--- src/rtl/gate_stim_pkg.sv ---
// rtl/gate_stim_pkg.sv - shared types, defaults and helpers for the gate stimulus generator
//
// Contents:
//   state_e       FSM state encoding (IDLE=0, RUN=1, DONE=2)
//   DEF_CNT_W     default width of half-period fields and cycle counters
//   DEF_TOG_W     default width of toggle-count fields and remaining-toggle counters
//   map_half_per  maps a half-period of 0 to 1 so every channel makes progress
package gate_stim_pkg;

  typedef enum logic [1:0] {
    ST_IDLE = 2'd0,
    ST_RUN  = 2'd1,
    ST_DONE = 2'd2
  } state_e;

  localparam int DEF_CNT_W = 16;
  localparam int DEF_TOG_W = 8;

  // Operates on a 32-bit container; callers cast to and from their field width.
  function automatic logic [31:0] map_half_per(input logic [31:0] hp);
    return (hp == 32'd0) ? 32'd1 : hp;
  endfunction

endpackage

--- src/rtl/gate_stim_gen_if.sv ---
// rtl/gate_stim_gen_if.sv - control/stimulus bundle between a run controller and gate_stim_gen
//
// Signals:
//   start               run request (sampled only while the generator is idle)
//   half_per1/half_per2 per-channel half-period in clk cycles (0 behaves as 1)
//   tog_cnt1/tog_cnt2   per-channel number of toggles per run
//   vin1/vin2           registered stimulus outputs to gate inputs A/B
//   busy                high while a run is in progress
//   done                one-cycle completion pulse
// Modports:
//   master  drives start and configuration, observes stimulus and status
//   slave   the generator side
interface gate_stim_gen_if
  import gate_stim_pkg::*;
#(
  parameter int CNT_W = DEF_CNT_W,
  parameter int TOG_W = DEF_TOG_W
) ();

  logic             start;
  logic [CNT_W-1:0] half_per1;
  logic [CNT_W-1:0] half_per2;
  logic [TOG_W-1:0] tog_cnt1;
  logic [TOG_W-1:0] tog_cnt2;
  logic             vin1;
  logic             vin2;
  logic             busy;
  logic             done;

  modport master (
    output start, half_per1, half_per2, tog_cnt1, tog_cnt2,
    input  vin1, vin2, busy, done
  );

  modport slave (
    input  start, half_per1, half_per2, tog_cnt1, tog_cnt2,
    output vin1, vin2, busy, done
  );

endinterface

--- src/rtl/stim_toggle_ch.sv ---
// rtl/stim_toggle_ch.sv - one stimulus channel: toggles vout every half_per cycles, tog_cnt times
//
// Ports:
//   clk       system clock, rising edge
//   rst_n     synchronous active-low reset
//   load      latch half_per/tog_cnt, clear the cycle counter, force vout low
//   run       advance the channel this cycle
//   half_per  half-period in clk cycles (0 behaves as 1)
//   tog_cnt   number of toggles to produce
//   vout      registered stimulus output
//   idle      high when no toggles remain
module stim_toggle_ch
  import gate_stim_pkg::*;
#(
  parameter int CNT_W = DEF_CNT_W,
  parameter int TOG_W = DEF_TOG_W
) (
  input  logic             clk,
  input  logic             rst_n,
  input  logic             load,
  input  logic             run,
  input  logic [CNT_W-1:0] half_per,
  input  logic [TOG_W-1:0] tog_cnt,
  output logic             vout,
  output logic             idle
);

  logic [CNT_W-1:0] h_q,   h_d;
  logic [CNT_W-1:0] cnt_q, cnt_d;
  logic [TOG_W-1:0] rem_q, rem_d;
  logic             vin_q, vin_d;

  always_comb begin
    h_d   = h_q;
    cnt_d = cnt_q;
    rem_d = rem_q;
    vin_d = vin_q;
    if (load) begin
      h_d   = CNT_W'(map_half_per(32'(half_per)));
      cnt_d = '0;
      rem_d = tog_cnt;
      vin_d = 1'b0;
    end else if (run && (rem_q != '0)) begin
      // h_q is never 0, so h_q-1 cannot underflow and cnt stays below h_q.
      if (cnt_q == h_q - CNT_W'(1)) begin
        vin_d = ~vin_q;
        cnt_d = '0;
        rem_d = rem_q - TOG_W'(1);
      end else begin
        cnt_d = cnt_q + CNT_W'(1);
      end
    end
  end

  always_ff @(posedge clk) begin
    if (!rst_n) begin
      h_q   <= CNT_W'(1);
      cnt_q <= '0;
      rem_q <= '0;
      vin_q <= 1'b0;
    end else begin
      h_q   <= h_d;
      cnt_q <= cnt_d;
      rem_q <= rem_d;
      vin_q <= vin_d;
    end
  end

  assign vout = vin_q;
  assign idle = (rem_q == '0);

endmodule

--- src/rtl/gate_stim_gen.sv ---
// rtl/gate_stim_gen.sv - two-channel toggle stimulus generator for switch-level gate cells
//
// Ports:
//   clk    system clock, rising edge
//   rst_n  synchronous active-low reset; aborts a run without a done pulse
//   bus    gate_stim_gen_if slave: start/config in, vin1/vin2/busy/done out
// The top holds the IDLE/RUN/DONE sequencer; each channel's counters live in stim_toggle_ch.
module gate_stim_gen
  import gate_stim_pkg::*;
#(
  parameter int CNT_W = DEF_CNT_W,
  parameter int TOG_W = DEF_TOG_W
) (
  input  logic              clk,
  input  logic              rst_n,
  gate_stim_gen_if.slave    bus
);

  state_e state_q, state_d;
  logic   busy_q,  busy_d;
  logic   done_q,  done_d;

  logic load;
  logic run;
  logic idle1;
  logic idle2;
  logic vout1;
  logic vout2;

  // Configuration is captured only on the IDLE->RUN edge, which is what makes
  // start and config changes during RUN/DONE harmless.
  assign load = (state_q == ST_IDLE) && bus.start;
  assign run  = (state_q == ST_RUN);

  stim_toggle_ch #(.CNT_W(CNT_W), .TOG_W(TOG_W)) u_ch1 (
    .clk      (clk),
    .rst_n    (rst_n),
    .load     (load),
    .run      (run),
    .half_per (bus.half_per1),
    .tog_cnt  (bus.tog_cnt1),
    .vout     (vout1),
    .idle     (idle1)
  );

  stim_toggle_ch #(.CNT_W(CNT_W), .TOG_W(TOG_W)) u_ch2 (
    .clk      (clk),
    .rst_n    (rst_n),
    .load     (load),
    .run      (run),
    .half_per (bus.half_per2),
    .tog_cnt  (bus.tog_cnt2),
    .vout     (vout2),
    .idle     (idle2)
  );

  always_comb begin
    state_d = state_q;
    case (state_q)
      ST_IDLE: if (bus.start) state_d = ST_RUN;
      // Both channels report idle from their registered remaining counts, so
      // DONE follows the final toggle by one edge.
      ST_RUN:  if (idle1 && idle2) state_d = ST_DONE;
      ST_DONE: state_d = ST_IDLE;
      default: state_d = ST_IDLE;
    endcase
    busy_d = (state_d == ST_RUN);
    done_d = (state_d == ST_DONE);
  end

  always_ff @(posedge clk) begin
    if (!rst_n) begin
      state_q <= ST_IDLE;
      busy_q  <= 1'b0;
      done_q  <= 1'b0;
    end else begin
      state_q <= state_d;
      busy_q  <= busy_d;
      done_q  <= done_d;
    end
  end

  assign bus.vin1 = vout1;
  assign bus.vin2 = vout2;
  assign bus.busy = busy_q;
  assign bus.done = done_q;

endmodule

--- src/flat_wrapper.sv ---
// flat-port wrapper written by rule: the top's interface ports become plain ports
module gate_stim_gen_flat import gate_stim_pkg::*;
#(
  parameter int CNT_W = DEF_CNT_W,
  parameter int TOG_W = DEF_TOG_W
)
  (clk, rst_n, bus_start, bus_half_per1, bus_half_per2, bus_tog_cnt1, bus_tog_cnt2, bus_vin1, bus_vin2, bus_busy, bus_done);
  gate_stim_gen_if #(.CNT_W(CNT_W), .TOG_W(TOG_W)) bus_i ();
  input  logic clk;
  input  logic rst_n;
  input wire logic [$bits(bus_i.start)-1:0] bus_start;
  input wire logic [$bits(bus_i.half_per1)-1:0] bus_half_per1;
  input wire logic [$bits(bus_i.half_per2)-1:0] bus_half_per2;
  input wire logic [$bits(bus_i.tog_cnt1)-1:0] bus_tog_cnt1;
  input wire logic [$bits(bus_i.tog_cnt2)-1:0] bus_tog_cnt2;
  output wire logic [$bits(bus_i.vin1)-1:0] bus_vin1;
  output wire logic [$bits(bus_i.vin2)-1:0] bus_vin2;
  output wire logic [$bits(bus_i.busy)-1:0] bus_busy;
  output wire logic [$bits(bus_i.done)-1:0] bus_done;
  assign bus_i.start = bus_start;
  assign bus_i.half_per1 = bus_half_per1;
  assign bus_i.half_per2 = bus_half_per2;
  assign bus_i.tog_cnt1 = bus_tog_cnt1;
  assign bus_i.tog_cnt2 = bus_tog_cnt2;
  assign bus_vin1 = bus_i.vin1;
  assign bus_vin2 = bus_i.vin2;
  assign bus_busy = bus_i.busy;
  assign bus_done = bus_i.done;
  gate_stim_gen #(.CNT_W(CNT_W), .TOG_W(TOG_W)) u_core (.clk(clk), .rst_n(rst_n), .bus(bus_i));
endmodule
--- config.mk ---
export PLATFORM = ihp-sg13g2
export DESIGN_NAME = gate_stim_gen_flat
export DESIGN_NICKNAME = d
export VERILOG_FILES = /design/src/rtl/gate_stim_pkg.sv /design/src/rtl/gate_stim_gen_if.sv /design/src/rtl/stim_toggle_ch.sv /design/src/rtl/gate_stim_gen.sv /design/src/flat_wrapper.sv
export SDC_FILE = /design/constraint.sdc
export NUM_CORES = 1
export LEC_CHECK = 0
export BUFFER_PORTS_ARGS = -buffer_cell sg13g2_buf_2
export CAP_MARGIN = 5
export CELL_PAD_IN_SITES_DETAIL_PLACEMENT = 0
export CELL_PAD_IN_SITES_GLOBAL_PLACEMENT = 2
export CORE_UTILIZATION = 43
export CTS_BUF_LIST = sg13g2_buf_4 sg13g2_buf_8
export DETAILED_ROUTE_END_ITERATION = 7
export HOLD_SLACK_MARGIN = 0.06
export PLACE_DENSITY = 0.93
export SYNTH_ARGS = -nofsm -noshare
export SYNTH_HDL_FRONTEND = slang
export SYNTH_SLANG_ARGS = --single-unit
--- constraint.sdc ---
create_clock -name clk -period 4.1 [get_ports clk]
set_input_delay 0.41 -clock clk [delete_from_list [all_inputs] [get_ports clk]]
set_output_delay 0.41 -clock clk [all_outputs]
set_load 0.02 [all_outputs]
==> Word-level counts from Yosys, hierarchy flattened <==
Cells that the tools add are included.
{ "word_totals": {"latchBits": 0, "mem_count": 0, "register_bits": 86, "word_cells": 58, "in_bits": 51, "mem_bits_ro": 0, "ram_bits": 0} }
{ "classes": {"div_mod_pow": 0, "muxes": 13, "shifts": 0, "n_eq_ne": 5, "reduce_logical": 20, "bitwise_logic": 3, "mul": 0, "magnitude_cmp": 0, "addsub": 6} }
{ "ops": {"columns": ["operator", "count"], "rows": [
  ["$mux W16", 4],
  ["$mux W8", 6],
  ["$add A16 B1 Y16 const B", 2],
  ["$eq A16 B16 Y1", 2],
  ["$logic_not A16 Y1", 2],
  ["$sub A16 B1 Y16 const B", 2],
  ["$logic_not A8 Y1", 2],
  ["$reduce_bool A8 Y1", 2],
  ["$sub A8 B1 Y8 const B", 2],
  ["$reduce_and A2 Y1", 4],
  ["$reduce_bool A2 Y1", 4],
  ["$eq A2 B1 Y1 const B", 2],
  ["$logic_and A1 B1 Y1", 4],
  ["$mux W2", 2],
  ["$pmux W2 S2", 1],
  ["$not A1 Y1", 3],
  ["$eq A2 B2 Y1 const B", 1],
  ["$logic_not A2 Y1", 1],
  ["$reduce_or A2 Y1", 1]
]} }

==> Longest topological paths before layout <==
Gate-level depths: netlist (run 1).
{ "logic_depth": {"depth_word": 5, "depth_mapped": 12, "mapped_depth_nobuf": 7} }

==> Modules after synthesis <==
From an unflattened synthesis (run 1), not the netlist that was laid out.
{ "unflattened": {"hier_cells": 637, "hier_area_um2": 9810.4} }
{ "by_module_without_submodules": {"columns": ["module", "area_each_um2", "instances", "seq_area_each_um2", "cells_each"], "rows": [
  ["stim_toggle_ch", 4811.8, 2, 2008.5, 313],
  ["gate_stim_gen", 186.9, 1, 98.0, 11]
]} }

==> Worst setup path before layout (run 1) <==
Ideal clock, no wire load.
{ "synth_timing": {"path_kind": "reg-to-reg", "from": "reg u_core.u_ch1.h_q[0]", "to": "reg u_core.u_ch1.cnt_q[11]", "setup_slack_ns": 2.269, "path_stages_with_launch": 13, "path_buffers": 5, "setup_ns": 0.119, "period_less_slack_ns": 1.831, "t_arrival_ns": 1.711, "path_cell_list": "dfrbpq_1 > buf_8 > nor4_2 > and3_1 > buf_8 > and2_1 > mux2_2 > or4_2 > buf_8 > o21ai_1 > buf_8 > buf_16 > nor2_2"} }
{ "synth_between": {"elab_chain_cells": 3} }
{ "synth_lines": {"columns": ["item", "line", "text"], "rows": [
  ["start, declared", "stim_toggle_ch.sv:28", "logic [CNT_W-1:0] h_q, h_d;"],
  ["start signal, assigned", "stim_toggle_ch.sv:57", "h_q <= CNT_W'(1);"],
  ["start signal, assigned", "stim_toggle_ch.sv:62", "h_q <= h_d;"],
  ["$sub A16 B1 Y16", "stim_toggle_ch.sv:45", "if (cnt_q == h_q - CNT_W'(1)) begin"],
  ["$eq A16 B16 Y1", "stim_toggle_ch.sv:45", null],
  ["$mux W16", "stim_toggle_ch.sv:45", null],
  ["end signal, assigned", "stim_toggle_ch.sv:63", "cnt_q <= cnt_d;"],
  ["end, declared", "stim_toggle_ch.sv:29", "logic [CNT_W-1:0] cnt_q, cnt_d;"]
]} }
Every way passes these cells.
A chain may end at the register's enable or synchronous reset.

==> Final worst setup path (run 1) <==
{ "layout_timing": {"from": "reg u_core.u_ch1.h_q[1]", "to": "reg u_core.u_ch1.cnt_q[4]"} }
The elaborated chain is that of the path after synthesis.

==> key figures, run 1 <==
Die
  • Row count: 39
  • Die area: approximately 0.035 mm²
  • Initial core utilization: between 40% and 50%
  • N_taps: 0
  • # IOs: 55
  • Core area: approximately 0.022 mm²
  • Die Y-Extent: 187 µm
  • Die width: 187 µm

Finish
  • Commonest non-fill, non-tap cell in the layout: nand2_1
  • Final instance area: ~0.011 mm²
  • Commonest non-fill, non-tap cells in the layout: nand2_1, dfrbpq_1, tiehi, buf_2, nand3_1
  • Share of cells above drive strength 1: about an eighth
  • Nets@finish: ~850
  • Antenna Cells: 0
  • Area growth syn-to-layout: 11.6%
  • Layout fillers: around 1,300

Route
  • Routed vias/inst: 5.90
  • Via count: 4,758
  • Drt first-iter violations: approximately 330
  • Residual DRC count: 0
  • Antenna Violating Nets Remaining: 0
  • Drt first pass iters: 7
  • Routed WL: roughly 19,000 µm
  • Routed wire length per instance: around 24 µm

Logic synthesis
  • Cell Area, Synth: around 0.010 mm²
  • Sequential element share of the synthesized area: 41.2%
  • Syn Inst Count: roughly 660
  • Largest area contributor in the netlist: dfrbpq_1
  • Synth cell types: 41
  • Syn. warnings: 1
  • Yosys reg bits: 84
  • Most used DFF post-synth: dfrbpq_1
  • Syn avg cell area: about 15 µm²
  • Synth top area cells: dfrbpq_1, nand2_1, nand3_1, xnor2_1, xor2_1
  • Top cell type's share of synthesized area: between 40% and 50%

Clocking
  • Post-CTS Setup Bufs: 0
  • Post_cts resized: 0
  • Total CTS buffers: 17
  • Hold buffers post-CTS: 0
  • Root buffer cell: buf_8
  • CTS sink cnt: between 80 and 90
  • CTS tree: built
  • Clock Latency Late Sink: about 0.23 ns
  • H-tree depth: 4
  • Worst-path clk slew: around 0.030 ns
  • Max Buffers Root-to-Sink: 2

Setup path
  • Cells on worst reg2reg path: 9
  • Worst setup EP type: flop
  • Slowest cell on crit path: nor4_2
  • WP data required: between 4 and 5 ns
  • Worst reg2reg path startpoint: u_core.u_ch1.h_q[1]$_SDFFE_PN0P_
  • Worst EP arrival: 2.41 ns
  • Crit-path max FO: 8
  • Max incr delay on CP: roughly 0.31 ns
  • Crit-path cells: nor4_2 -> and3_1 -> and2_1 -> mux2_2 -> or4_2 -> o21ai_1 -> buf_1 -> buf_1 -> nor2_1
  • Kind of critical path: reg2reg
  • Flop2flop setup slack: 1.80 ns
  • CP Launch Point: u_core.u_ch1.h_q[1]$_SDFFE_PN0P_
  • Crit path launch type: flop
  • Cell mode on critical path: buf_1
  • R2R Path End: u_core.u_ch1.cnt_q[4]$_SDFFE_PP0P_
  • Worst setup path endpoint: u_core.u_ch1.cnt_q[4]$_SDFFE_PP0P_

Status
  • Failing checks: max-fanout violations
  • Outcome: complete, but fails checks

Place
  • Post-detailed-placement half-perimeter wirelength: around 15,000 µm
  • Placed cell area: between 0.01 and 0.015 mm²
  • GP Congestion: approximately 0.49
  • Port Buffers: 54

STA
  • Minimum clock period: about 2.3 ns
  • Fmax: 434 MHz
  • Setup TNS: 0 ns
  • Slew Limit Headroom: just over 80%
  • Final setup violation count: 0
  • Worst-Margin Slew: approximately 0.46 ns
  • Pins Over Slew Limit: 0
  • Period utilization: 56.2%
  • Max-fanout violation count: 1
  • RSZ-0062 raised after global routing: no
  • Final hold vios: 0
  • Clk_skew: roughly 0.0034 ns

Global route
  • Gr usage total: about 7.5%
  • First-pass GRT wire length: 30,900 µm
  • GRT overflow: 0
  • Initial antenna violation count: 0
  • Vias in the first global route: about 4,900
  • Largest net degree at the start of global routing: 17

Hold path
  • HP Start: u_core.u_ch2.h_q[14]$_SDFFE_PN0P_
  • Hold Crit Class: reg2reg

Power
  • PD cells: 192 mW/mm²
  • Overall Power: between 0.002 and 0.0025 W
  • Leak Pwr: 742 nW
  • Max rail drop VDD: 1.67 mV

Flow run
  • Max-cap check violation count: 0
## sequential cells by signal, indices dropped and copies added (netlist names), 8 cells and up
register and cells:
u_core.u_ch1.cnt_q 16, u_core.u_ch1.h_q 16, u_core.u_ch1.rem_q 8, u_core.u_ch2.cnt_q 16, u_core.u_ch2.h_q 16, u_core.u_ch2.rem_q 8
## synthesized netlist by cell type (all sizes together), types with 6 or more instances
| library cell | number |
|---|---|
| a21oi | 41 |
| and2 | 12 |
| and3 | 21 |
| buf | 55 |
| dfrbpq | 84 |
| inv | 17 |
| mux2 | 7 |
| nand2 | 85 |
| nand2b | 10 |
| nand3 | 49 |
| nand3b | 6 |
| nand4 | 31 |
| nor2 | 52 |
| nor2b | 14 |
| nor3 | 19 |
| nor4 | 35 |
| o21ai | 30 |
| or2 | 10 |
| xnor2 | 29 |
| xor2 | 26 |
## routing by layer
| metal | wire length (µm) | global-route usage, % | vias up |
|---|---|---|---|
| Metal1 | - | - | 2560 |
| Metal2 | 10300 | 19.1 | 2101 |
| Metal3 | 8330 | 11.6 | 95 |
| Metal4 | 468 | 0.0503 | 2 |
| Metal5 | 2 | 0 | - |
## critical path, delay by kind of cell (launching register included)
family,cells,cell delay [ns]
AND/OR/NAND/NOR,5,1.04
buffers and inverters,2,0.45
flip-flops,1,0.25
AO/OA/AOI/OAI,1,0.25
multiplexers,1,0.19
## stage by stage
stage	setup WS [ns]	util, %	cells	hold slack, ns
floorplan	2.27	-	741	0.285
finish	1.80	49.9	807	0.312
global route	1.59	49.9	807	0.327
detailed placement	1.80	47.8	778	0.303
global placement	1.89	47.8	778	0.295
CTS	1.78	49.9	807	0.312
## worst min path at each step
stage	to	slack, ns	cells past startpoint
after floorplan	u_core.u_ch1.h_q[15]$_SDFFE_PN0P_	0.29	2
after global placement	u_core.u_ch2.h_q[15]$_SDFFE_PN0P_	0.29	2
after detailed placement	u_core.u_ch1.h_q[15]$_SDFFE_PN0P_	0.30	2
after CTS	u_core.u_ch1.h_q[15]$_SDFFE_PN0P_	0.31	2
after global routing	u_core.u_ch2.h_q[15]$_SDFFE_PN0P_	0.33	2
final	u_core.u_ch2.h_q[14]$_SDFFE_PN0P_	0.31	2
## layout make-up
type                       instances  area (µm²)  share of cell area, %
inverter                          17        94.3                  0.846
multi-input combinational        501        5100                   45.7
timing repair buffer              92         766                   6.87
clock inverter                    12        65.3                  0.586
sequential                        84        4120                   36.9
clock buffer                      17         401                   3.60
tie                               84         610                   5.47
## power breakdown
group	internal [W]	total, W	switching [W]
registers	0.00119	0.00123	0.0000464
logic	0.000139	0.000366	0.000227
clock network	0.000311	0.000535	0.000224
total	0.00164	0.00214	0.000497
## cells by family after synthesis
kind of cell,after synthesis,synth area share (%)
buffers and inverters,72,7.67
other,1,0.0727
DFF,84,41.2
AOI/OAI and AO/OA,82,7.85
and+or+nand+nor,357,33.9
xor gates and xnor gates,55,8.00
muxes,7,1.29
Power figures use the tool's default switching activity.
==> run 2: changes to the inputs <==
Settings changed: CORE_UTILIZATION 43 to 36, PLACE_DENSITY 0.93 to 0.84.
Clock period 4.1 ns to 1.9 ns, I/O delays scaled along.
==> run 2 against run 1 <==
  * The run still ends with max-fanout violations unresolved
  * Sequential power grew 120%
  * Combinational power grew 120%
  * Setup slack lost 1.7 ns
  * Register-to-register slack lost 1.7 ns
  * Hold slack lost 0.18 ns
  * Clock skew shrank 0.00051 ns
  * Largest cell class unchanged
==> key figures, run 2 (synthesis results as in run 1) <==
Status
  • Outcome: complete, but fails checks
  • Failing checks: max-fanout violations

Setup path
  • Kind of critical path: reg2reg
  • Crit path launch type: flop
  • Cells on worst reg2reg path: 9 (unchanged)
  • Worst setup EP type: flop
  • WP data required: 2.01 ns (-2.20 ns)
  • Worst EP arrival: 1.91 ns (-0.50 ns)
  • Crit-path max FO: 6 (-2)

Clocking
  • Worst-path clk slew: 0.03 ns (about the same)
  • Hold buffers post-CTS: 0 (unchanged)
  • Max Buffers Root-to-Sink: 2 (unchanged)
  • CTS sink cnt: 84 (unchanged)
  • Clock Latency Late Sink: 0.23 ns (about the same)
  • Total CTS buffers: 17 (unchanged)
  • Root buffer cell: buf_8
  • CTS tree: built
  • H-tree depth: 4 (unchanged)

Die
  • Row count: 43 (+10%)
  • Core area: 0.0270 mm² (+21%)
  • Die width: 202 µm (+7.6%)
  • N_taps: 0 (unchanged)
  • Initial core utilization: 37.0% (-7.7 points)
  • Die area: 0.0406 mm² (+16%)
  • # IOs: 55 (unchanged)
  • Die Y-Extent: 202 µm (+7.6%)

Power
  • Overall Power: 0.00463 W (+120%)
  • Max rail drop VDD: 4.11 mV (+150%)
  • PD cells: 411 mW/mm² (+110%)
  • Leak Pwr: 1020 nW (+38%)

STA
  • Worst-Margin Slew: 0.451 ns (-0.00615 ns)
  • Pins Over Slew Limit: 0 (unchanged)
  • Slew Limit Headroom: 82.0% (+0.25 points)
  • Final setup violation count: 0 (unchanged)
  • Period utilization: 94.4% (+38 points)
  • Minimum clock period: 1.79 ns (-0.511 ns)
  • Final hold vios: 0 (unchanged)
  • Fmax: 558 MHz (+28%)
  • Max-fanout violation count: 1 (unchanged)
  • Clk_skew: 0.00292 ns (-0.000514 ns)

Finish
  • Area taken by multi-input logic gates: 0.00511 mm² (+0.25%)
  • Area growth syn-to-layout: 12.9%
  • Reg area: 0.00412 mm² (unchanged)
  • Commonest non-fill, non-tap cell in the layout: nand2_1
  • Antenna Cells: 0 (unchanged)
  • Layout fillers: 1,687 (+28%)
  • Commonest non-fill, non-tap cells in the layout: nand2_1, dfrbpq_1, tiehi, buf_2, nand3_1
  • Nets@finish: 862 (+1.7%)
  • Share of cells above drive strength 1: 12.5% (+0.53 points)
  • Final core occ: 41.7% (-8.1 points)

Route
  • Routed wire length per instance: 23.8 µm (+0.54%)
  • Via count: 4,875 (+2.5%)
  • Drt first-iter violations: 235 (-29%)
  • Routed vias/inst: 5.94 (+0.71%)
  • Residual DRC count: 0 (unchanged)
  • Antenna Violating Nets Remaining: 0 (unchanged)
  • Drt first pass iters: 4 (-3)
  • Routed WL: 19,600 µm (+2.3%)

Place
  • Port Buffers: 54 (unchanged)
  • Post-detailed-placement half-perimeter wirelength: 15,400 µm (+1.6%)
  • GP Congestion: 0.494 (about the same)

Global route
  • GRT overflow: 0 (unchanged)
  • Vias in the first global route: 5,004 (+3.1%)
  • First-pass GRT wire length: 31,000 µm (+0.49%)
  • Gr usage total: 6.67% (-0.82 points)
  • Largest net degree at the start of global routing: 17 (unchanged)
  • Initial antenna violation count: 0 (unchanged)

Hold path
  • Hold Crit Class: in2reg
  • Hold Path Stages: 3 (+1)

Flow run
  • Max-cap check violation count: 0 (unchanged)
run 2: changes by cell type in the layout (fill, tap and decap cells not counted), sizes merged:
cell	delta
buf	+14
run 2: final cells by class:
class | instances | share of cell area (%)
clock buffers | 17 | 3.56
clock inverters | 12 | 0.580
inverters | 17 | 0.837
multi-input cells | 501 | 45.3
flip-flops and latches | 84 | 36.5
tie cells | 84 | 5.41
repair buffers | 106 | 7.76
run 2: path summary, 6_finish.rpt:
check / slack (ns) / start / endpoint
worst max-delay path: 0.11 / u_core.u_ch2.h_q[4]$_SDFFE_PN0P_ / u_core.u_ch2.cnt_q[2]$_SDFFE_PP0P_
worst min-delay path: 0.14 / bus_half_per2[2] / u_core.u_ch2.h_q[2]$_SDFFE_PN0P_
worst min register to register: 0.31 / u_core.u_ch2.h_q[14]$_SDFFE_PN0P_ / u_core.u_ch2.h_q[14]$_SDFFE_PN0P_
worst max register to register: 0.11 / u_core.u_ch2.h_q[4]$_SDFFE_PN0P_ / u_core.u_ch2.cnt_q[2]$_SDFFE_PP0P_
run 2: layer usage:
metal	wire length (µm)	global-route usage [%]	vias to the layer above
Metal5	17	0	-
Metal4	502	0.0552	2
Metal3	8730	10.9	113
Metal2	10300	16.2	2180
Metal1	-	-	2580
run 2: metrics by stage:
step	area, µm²	hold WS, ns	setup slack, ns	setup TNS [ns]	instances
global route	11300	0.112	-0.0128	-0.0390	821
detailed placement	10800	0.304	0.0167	0	791
floorplan	10600	0.285	0.0692	0	741
global placement	10800	0.304	0.121	0	791
CTS	11200	0.114	0.00421	0	820
finish	11300	0.135	0.107	0	821
run 2: report_power, final:
part	internal [W]	switching, W	total, W
Sequential	0.00256	0.0000924	0.00266
Combinational	0.000317	0.000506	0.000823
Clock	0.000670	0.000485	0.00116
Total	0.00355	0.00108	0.00463
run 2: repair_timing:
item / in CTS / in global routing
setup endpoints to repair: 0 / 18
resized for setup: 0 / 2
setup buffers: 0 / 1
run 2: worst max-delay path, stage by stage, from the launching register on:
cell	delay [ns]
dfrbpq_1	0.23
or4_1	0.31
nor4_2	0.18
xnor2_1	0.13
a221oi_1	0.12
or3_2	0.24
o21ai_1	0.12
buf_2	0.13
buf_1	0.15
nor2_1	0.07
